==> src/rtl/pipe_pkg.sv <==
// pipe_pkg: shared types and constants for the pipeline stage registers.
package pipe_pkg;

    typedef enum logic [1:0] {
        ST_EMPTY = 2'd0,
        ST_ONE   = 2'd1,
        ST_FULL  = 2'd2
    } stage_st_t;

    localparam logic [31:0] NOP_INSTR = 32'h0000_0000;

endpackage

==> src/rtl/pipe_perf_counter.sv <==
// pipe_perf_counter: saturating event counter with synchronous clear.
module pipe_perf_counter #(
    parameter int CNT_W = 16
) (
    input  logic             clk,
    input  logic             reset,
    input  logic             i_inc,
    input  logic             i_clr,
    output logic [CNT_W-1:0] o_cnt
);
    logic [CNT_W-1:0] r_cnt;

    always_ff @(posedge clk or posedge reset) begin
        if (reset)
            r_cnt <= '0;
        else if (i_clr)
            r_cnt <= '0;
        else if (i_inc && r_cnt != '1)
            r_cnt <= r_cnt + CNT_W'(1);
    end

    assign o_cnt = r_cnt;
endmodule

==> src/rtl/pipe_stage_skid.sv <==
// pipe_stage_skid: valid/ready pipeline stage register with optional skid entry,
// flush-to-bubble and a saturating bubble-cycle counter.
module pipe_stage_skid
    import pipe_pkg::*;
#(
    parameter int                DATA_W   = 32,
    parameter bit                SKID_EN  = 1'b1,
    parameter logic [DATA_W-1:0] NOP_DATA = DATA_W'(NOP_INSTR),
    parameter int                CNT_W    = 16
) (
    input  logic              clk,
    input  logic              reset,
    input  logic              i_flush,
    input  logic              i_valid,
    output logic              o_ready,
    input  logic [DATA_W-1:0] i_data,
    output logic              o_valid,
    input  logic              i_ready,
    output logic [DATA_W-1:0] o_data,
    output logic [CNT_W-1:0]  o_bubble_cnt,
    input  logic              i_cnt_clr
);
    logic w_in_fire;
    logic w_out_fire;

    assign w_in_fire  = i_valid & o_ready;
    assign w_out_fire = o_valid & i_ready;

    generate
        if (SKID_EN) begin : g_skid
            stage_st_t         r_state, w_state_nxt;
            logic [DATA_W-1:0] r_main, r_skid, w_main_nxt, w_skid_nxt;
            logic              r_ready;

            always_ff @(posedge clk or posedge reset) begin
                if (reset) begin
                    r_state <= ST_EMPTY;
                    r_main  <= NOP_DATA;
                    r_skid  <= NOP_DATA;
                    r_ready <= 1'b1;
                end else begin
                    r_state <= w_state_nxt;
                    r_main  <= w_main_nxt;
                    r_skid  <= w_skid_nxt;
                    r_ready <= (w_state_nxt != ST_FULL);
                end
            end

            always_comb begin
                w_state_nxt = r_state;
                w_main_nxt  = r_main;
                w_skid_nxt  = r_skid;
                if (i_flush) begin
                    w_state_nxt = ST_EMPTY;
                    w_main_nxt  = NOP_DATA;
                end else begin
                    case (r_state)
                        ST_EMPTY: if (w_in_fire) begin
                            w_state_nxt = ST_ONE;
                            w_main_nxt  = i_data;
                        end
                        ST_ONE: if (w_in_fire && w_out_fire) begin
                            w_main_nxt = i_data;
                        end else if (w_in_fire) begin
                            w_state_nxt = ST_FULL;
                            w_skid_nxt  = i_data;
                        end else if (w_out_fire) begin
                            w_state_nxt = ST_EMPTY;
                        end
                        ST_FULL: if (w_out_fire) begin
                            w_state_nxt = ST_ONE;
                            w_main_nxt  = r_skid;
                        end
                        default: w_state_nxt = ST_EMPTY;
                    endcase
                end
            end

            assign o_valid = (r_state != ST_EMPTY);
            assign o_ready = r_ready;
            assign o_data  = r_main;
        end else begin : g_reg
            logic              r_valid;
            logic [DATA_W-1:0] r_main;

            always_ff @(posedge clk or posedge reset) begin
                if (reset) begin
                    r_valid <= 1'b0;
                    r_main  <= NOP_DATA;
                end else if (i_flush) begin
                    r_valid <= 1'b0;
                    r_main  <= NOP_DATA;
                end else if (w_in_fire) begin
                    r_valid <= 1'b1;
                    r_main  <= i_data;
                end else if (w_out_fire) begin
                    r_valid <= 1'b0;
                end
            end

            assign o_valid = r_valid;
            assign o_ready = !r_valid | i_ready;
            assign o_data  = r_main;
        end
    endgenerate

    // Flush edges are not bubbles themselves; the emptied cycles after them are.
    logic w_bubble;
    assign w_bubble = !o_valid & !i_flush;

    pipe_perf_counter #(.CNT_W(CNT_W)) u_bubble_cnt (
        .clk   (clk),
        .reset (reset),
        .i_inc (w_bubble),
        .i_clr (i_cnt_clr),
        .o_cnt (o_bubble_cnt)
    );

    a_stall_hold: assert property (@(posedge clk) disable iff (reset)
        (o_valid & !i_ready & !i_flush) |=> (o_valid & $stable(o_data)));
endmodule

==> config.mk <==
export PLATFORM = asap7
export DESIGN_NAME = pipe_stage_skid
export DESIGN_NICKNAME = d
export VERILOG_FILES = /design/src/rtl/pipe_pkg.sv /design/src/rtl/pipe_perf_counter.sv /design/src/rtl/pipe_stage_skid.sv
export SDC_FILE = /design/constraint.sdc
export NUM_CORES = 1
export LEC_CHECK = 0
export ABC_CLOCK_PERIOD_IN_PS = 407
export BUFFER_PORTS_ARGS = -buffer_cell BUFx2_ASAP7_75t_R
export CAP_MARGIN = 10
export CORE_ASPECT_RATIO = 0.8
export CORE_MARGIN = 1
export CORE_UTILIZATION = 51
export CORNER = TC
export CTS_BUF_LIST = BUFx2_ASAP7_75t_R
export DETAILED_ROUTE_END_ITERATION = 16
export MAX_ROUTING_LAYER = M5
export PLACE_DENSITY = 0.78
export SYNTH_ARGS = -nofsm -noshare
export SYNTH_HDL_FRONTEND = slang
export SYNTH_SLANG_ARGS = --single-unit
==> constraint.sdc <==
# times in ps, capacitances in fF
create_clock -name clk -period 407 [get_ports clk]
set_input_delay 20.35 -clock clk [delete_from_list [all_inputs] [get_ports clk]]
set_output_delay 20.35 -clock clk [all_outputs]
set_load 1 [all_outputs]
* After elaboration in Yosys (flattened, before gate mapping) *
Index checks and enable logic that the tools add are counted.

cells by class
  $add $sub $neg = 1
  multipliers = 0
  divide/modulo/power cells = 0
  magnitude comparators = 0
  eq/ne operators = 7
  shifts and indexed selects = 0
  mux-type cells = 14
  bitwise logic cells = 5
  reduce and logical (&&, ||, !) cells = 10

operator list
  kind                                                             number
  32-bit 2-to-1 mux                                                4
  32-bit case mux with 3 select lines                              1
  16-bit 2-to-1 mux                                                2
  16-bit by 1-bit adder with 16-bit output, second input constant  1
  16-bit != test, second input constant                            1
  2-bit 2-to-1 mux                                                 6
  3-bit != test, second input constant                             3
  4-bit AND reduction                                              2
  2-bit case mux with 3 select lines                               1
  2-bit nonzero test                                               2
  4-bit nonzero test                                               1
  1-bit AND                                                        3
  2-bit by 1-bit == test with 1-bit output, second input constant  1
  2-bit == test, second input constant                             1
  1-bit logical AND                                                2
  1-bit logical NOT                                                2
  2-bit logical NOT                                                1
  2-bit != test, second input constant                             1
  1-bit NOT                                                        2

word-level totals
  register bits = 83
  latch bits = 0
  RAM bits = 0
  memory bits (read-only) = 0
  input port bits = 38
  output and inout port bits = 50
  logic and storage cells = 42
  memories = 0

* Depth between registers and ports, before layout *
  depth after elaboration = 8
  mapped depth = 7
  mapped depth without buffers = 5

* Cells and area by module *
A second synthesis with hierarchy kept.

second synthesis, totals
  cells, all modules = 474
  area, all modules = 65.727 um^2

by module, submodules not included
  module             times used  cells each  area an instance (um^2)  seq. area each (um^2)
  pipe_stage_skid    1           381         52.969                   25.398
  pipe_perf_counter  1           93          12.758                   6.065

* Worst setup path before layout *
Ideal clock, no wire load.

  path kind = flip-flop to flip-flop
  from = register u_bubble_cnt.r_cnt[1] (netlist: u_bubble_cnt.o_cnt[1])
  to = register u_bubble_cnt.r_cnt[12] (netlist: u_bubble_cnt.o_cnt[12])
  setup time = 19.8 ps
  data arrival time = 271.6 ps
  data required time = 387.2 ps
  slack = 115.6 ps
  stages on the path, launching flop included = 6
  buffers on the path = 0
  clock period less this slack = 291.4 ps
  path through = DFFASRHQNx1 -> OR4x2 -> OR3x2 -> OR4x2 -> OAI21x1 -> AND3x2

on the way
  longest elaborated chain between the ends = 3
  elaborated cells on any way between the ends = 6
  classes of those cells = add/sub: 1; eq/ne: 1; mux: 2; reduce/logical: 2

RTL lines
  what                                                                               line                                              text
  start, declared                                                                    pipe_perf_counter.sv:11                           logic [CNT_W-1:0] r_cnt;
  start signal, assigned                                                             pipe_perf_counter.sv:19                           r_cnt <= r_cnt + CNT_W'(1);
  16-bit by 1-bit adder with 16-bit output / 16-bit != test (equally long branches)  pipe_perf_counter.sv:19, pipe_perf_counter.sv:18
  16-bit 2-to-1 mux / 1-bit logical AND (equally long branches)                      pipe_perf_counter.sv:18                           else if (i_inc && r_cnt != '1)
  16-bit 2-to-1 mux / 2-bit nonzero test (equally long branches)                     --

Several ways; a longest one is shown, not always the timed one. The select of a mux whose other input is x is not followed.
A chain may end at the register's enable or synchronous reset.

* Worst setup path after layout *
  from = register g_skid.r_state[1]
  to = register g_skid.r_main[20] (netlist: o_data[20])

on the way
  longest elaborated chain between the ends = 5
  elaborated cells on any way between the ends = 13
  classes of those cells = eq/ne: 5; mux: 2; bitwise: 1; reduce/logical: 5

RTL lines
  what                                  line                   text
  start, declared                       pipe_stage_skid.sv:31  stage_st_t r_state, w_state_nxt;
  start signal, assigned                pipe_stage_skid.sv:42  r_state <= w_state_nxt;
  2-bit nonzero test                    pipe_stage_skid.sv:79  assign o_valid = (r_state != ST_EMPTY);
  1-bit AND                             pipe_stage_skid.sv:27  assign w_out_fire = o_valid & i_ready;
  1-bit logical AND                     pipe_stage_skid.sv:62  ST_ONE: if (w_in_fire && w_out_fire) begin
  3-bit != test (no source line)        --
  4-bit AND reduction (no source line)  --
  end signal, assigned                  pipe_stage_skid.sv:43  r_main <= w_main_nxt;
  end, declared                         pipe_stage_skid.sv:32  logic [DATA_W-1:0] r_main, r_skid, w_main_nxt, w_skid_nxt;

Several ways; a longest one is shown, not always the timed one.

==> flow_summary.json <==
{
  "finalSetupTns_ps": 0,
  "mostFrequentLayoutCells": "BUFx2, DFFASRHQNx1, TIEHIx1, INVx1, NOR2x1",
  "ctsHoldBuffers": 74,
  "r2r_cells": 5,
  "clk_latency_ps": 67,
  "net-switching-power_uw": 175,
  "crit_type": "reg -> reg",
  "firstDrtPassIters": 4,
  "period_needed_ps": 389,
  "htree_levels": 3,
  "status": "completed",
  "ir_worst_vdd_mv": 2.00,
  "ys_ff_latch": 83,
  "viasPerCell": 6.46,
  "cts_tree": "built",
  "drtAntennaViolNets": 0,
  "ys_seq_area_frac": 0.498,
  "drt_iter0_drc": 104,
  "synth_flop_cell": "DFFASRHQNx1",
  "antennaDiodeCount": 0,
  "dp.cells": 656,
  "min_path_type": "in -> async",
  "coreArea_um2": 120,
  "clkPwrFrac": 0.221,
  "postSynthAreaPerCell_um2": 0.145,
  "die_x_um": 14.4,
  "post_drt_wl_per_cell_um": 1.75,
  "grt_setup_unrepaired": "false",
  "worst_ep_arrival_time_ps": 450,
  "worstSetupEndpointType": "register",
  "portBuffers": 87,
  "synth_comb_area_leader": "simple AND/OR/NAND/NOR gates",
  "place_congestion": 0.590,
  "clock.fmax_ghz": 2.57,
  "grt_pass1_wl_um": 2190,
  "cts_max_path_buffers": 2,
  "cts_sinks": 83,
  "whs_ps": 2.50,
  "totalWireLength_um": 1350,
  "skew_ps": 7.22,
  "crit_path_start_kind": "register",
  "leakagePower_nw": 57.7,
  "area_delta_synth_final_pct": 30.4,
  "vias": 4982,
  "reg2reg_to": "o_data[20]$_DFFE_PP0P_",
  "finalInstanceArea_um2": 82.4,
  "overflow": 0,
  "drv_cap": 0,
  "p_seq_frac": 0.506,
  "cts_root_buffer": "BUFx2",
  "setup_violations": 0,
  "finalMaxSlewViolations": 0,
  "reg2reg_slack_ps": 18,
  "start_util": 0.526,
  "powerDensity_nw_per_um2": 6170,
  "final_cells": 771,
  "die_area_um2": 173,
  "pwr-share-comb": 0.273,
  "ios": 88,
  "fin_nets": 732,
  "critPathMaxFanout": 34,
  "cts_buffers": 9,
  "intPower_uw": 334,
  "syn-instance-count": 435,
  "grtUsageTotal": 0.128,
  "post-route-drc-count": 0,
  "required_ps": 468,
  "async_flop_share": 1.00,
  "die_y_um": 12.0,
  "synthSimpleGateAreaFrac": 0.259,
  "ys_types": 31,
  "clkTransAtPathRegs_ps": 42,
  "drive_gt1_frac": 0.403,
  "synth_compound_area_frac": 0.144,
  "placed_cell_area_um2": 74.1,
  "hold_viol_final": 0,
  "fin_crit_sh": 0.956,
  "rows": 36,
  "worst_pin_slew_ps": 184,
  "synthAdderAreaFrac": 0,
  "syn_area_um2": 63.2,
  "swShare": 0.344,
  "hpwl_um": 899,
  "layout_commonest_cell": "BUFx2",
  "cts_setup_buffers": 0,
  "grt_max_degree": 35,
  "cts.repair.resized": 0,
  "synth_warnings": 1,
  "grt_pass1_vias": 4703,
  "synth_xor_area_frac": 0.0242,
  "slew_headroom": 0.425,
  "r2r_start": "g_skid.r_state[1]$_DFF_PP0_"
}
==> worst max-delay path, cell delays in order (launching register included) <==
cell         delay [ps]
DFFASRHQNx1          84
INVx2                37
AND2x2               29
BUFx3                66
AO221x2             131
OAI21x1              23
==> how the worst max path moves through the flow <==
stage | startpoint | end | depth (start not counted)
after floorplan | reset | o_ready$_DFF_PP1_ | 1
after global placement | g_skid.r_state[1]$_DFF_PP0_ | o_data[2]$_DFFE_PP0P_ | 5
after detailed placement | g_skid.r_state[1]$_DFF_PP0_ | o_data[27]$_DFFE_PP0P_ | 5
after CTS | g_skid.r_state[1]$_DFF_PP0_ | o_data[20]$_DFFE_PP0P_ | 5
after global routing | g_skid.r_state[1]$_DFF_PP0_ | o_data[20]$_DFFE_PP0P_ | 5
final | g_skid.r_state[1]$_DFF_PP0_ | o_data[20]$_DFFE_PP0P_ | 5
==> cell families (layout without fill, tap and decap cells) <==
kind of cell              after synthesis  after routing
and+or+nand+nor                       175            175
buffers and inverters                  86            268
DFF                                    83             83
AOI/OAI and AO/OA                      81             81
xor gates and xnor gates                9              9
other                                   1             83
==> sequential cells by signal, summed over array words and instances (netlist names) <==
register	count
g_skid.r_skid	32
o_data	32
u_bubble_cnt.o_cnt	16
g_skid.r_state	2
o_ready	1
==> through the flow <==
stage                      util  total power, mW  setup slack (ps)
after floorplan               -            0.356              69.6
after global placement    0.616            0.383              31.7
after detailed placement  0.616            0.386              23.6
after CTS                 0.670            0.505              20.1
after global routing      0.685            0.526              3.99
final                     0.685            0.508              17.9
==> routing by layer <==
metal,wire length (um),GRT usage
M7,0,-
M6,0,-
M5,54,0.0290
M4,130,0.0296
M3,662,0.195
M2,505,0.227
==> layout make-up <==
type | count | area (um2)
fillers | 603 | 37.8
multi-input cells | 265 | 27.0
tie cells | 83 | 3.63
flip-flops and latches | 83 | 31.5
clock inverters | 7 | 0.467
well taps | 72 | 2.10
inverters | 56 | 2.48
repair buffers | 196 | 14.6
clock buffers | 9 | 0.656
==> synthesized netlist by cell type (2+ instances only) <==
cell type    instances  area [um2]
AND2x2               9       0.787
AND2x4               2       0.292
AND3x1              35        3.06
AND3x2               2       0.204
AOI21x1              2       0.233
BUFx2               26        1.90
BUFx3                4       0.350
DFFASRHQNx1         83        31.5
INVx1               55        2.41
NAND2x1             35        3.06
NOR2x1              38        3.32
OA211x2              4       0.467
OA21x2              37        3.78
OAI21x1             35        4.08
OR3x1                6       0.525
OR4x1               35        3.57
OR4x2                6       0.700
XNOR2x1              6        1.05
XNOR2x2              3       0.481
==> power groups by stage <==
stage	clock [mW]	sequential (mW)	combinational (mW)
floorplan	0	0.261	0.0956
global placement	0	0.263	0.120
detailed placement	0	0.264	0.122
CTS	0.113	0.257	0.135
global route	0.120	0.259	0.146
finish	0.112	0.257	0.139
Power figures use the tool's default switching activity.
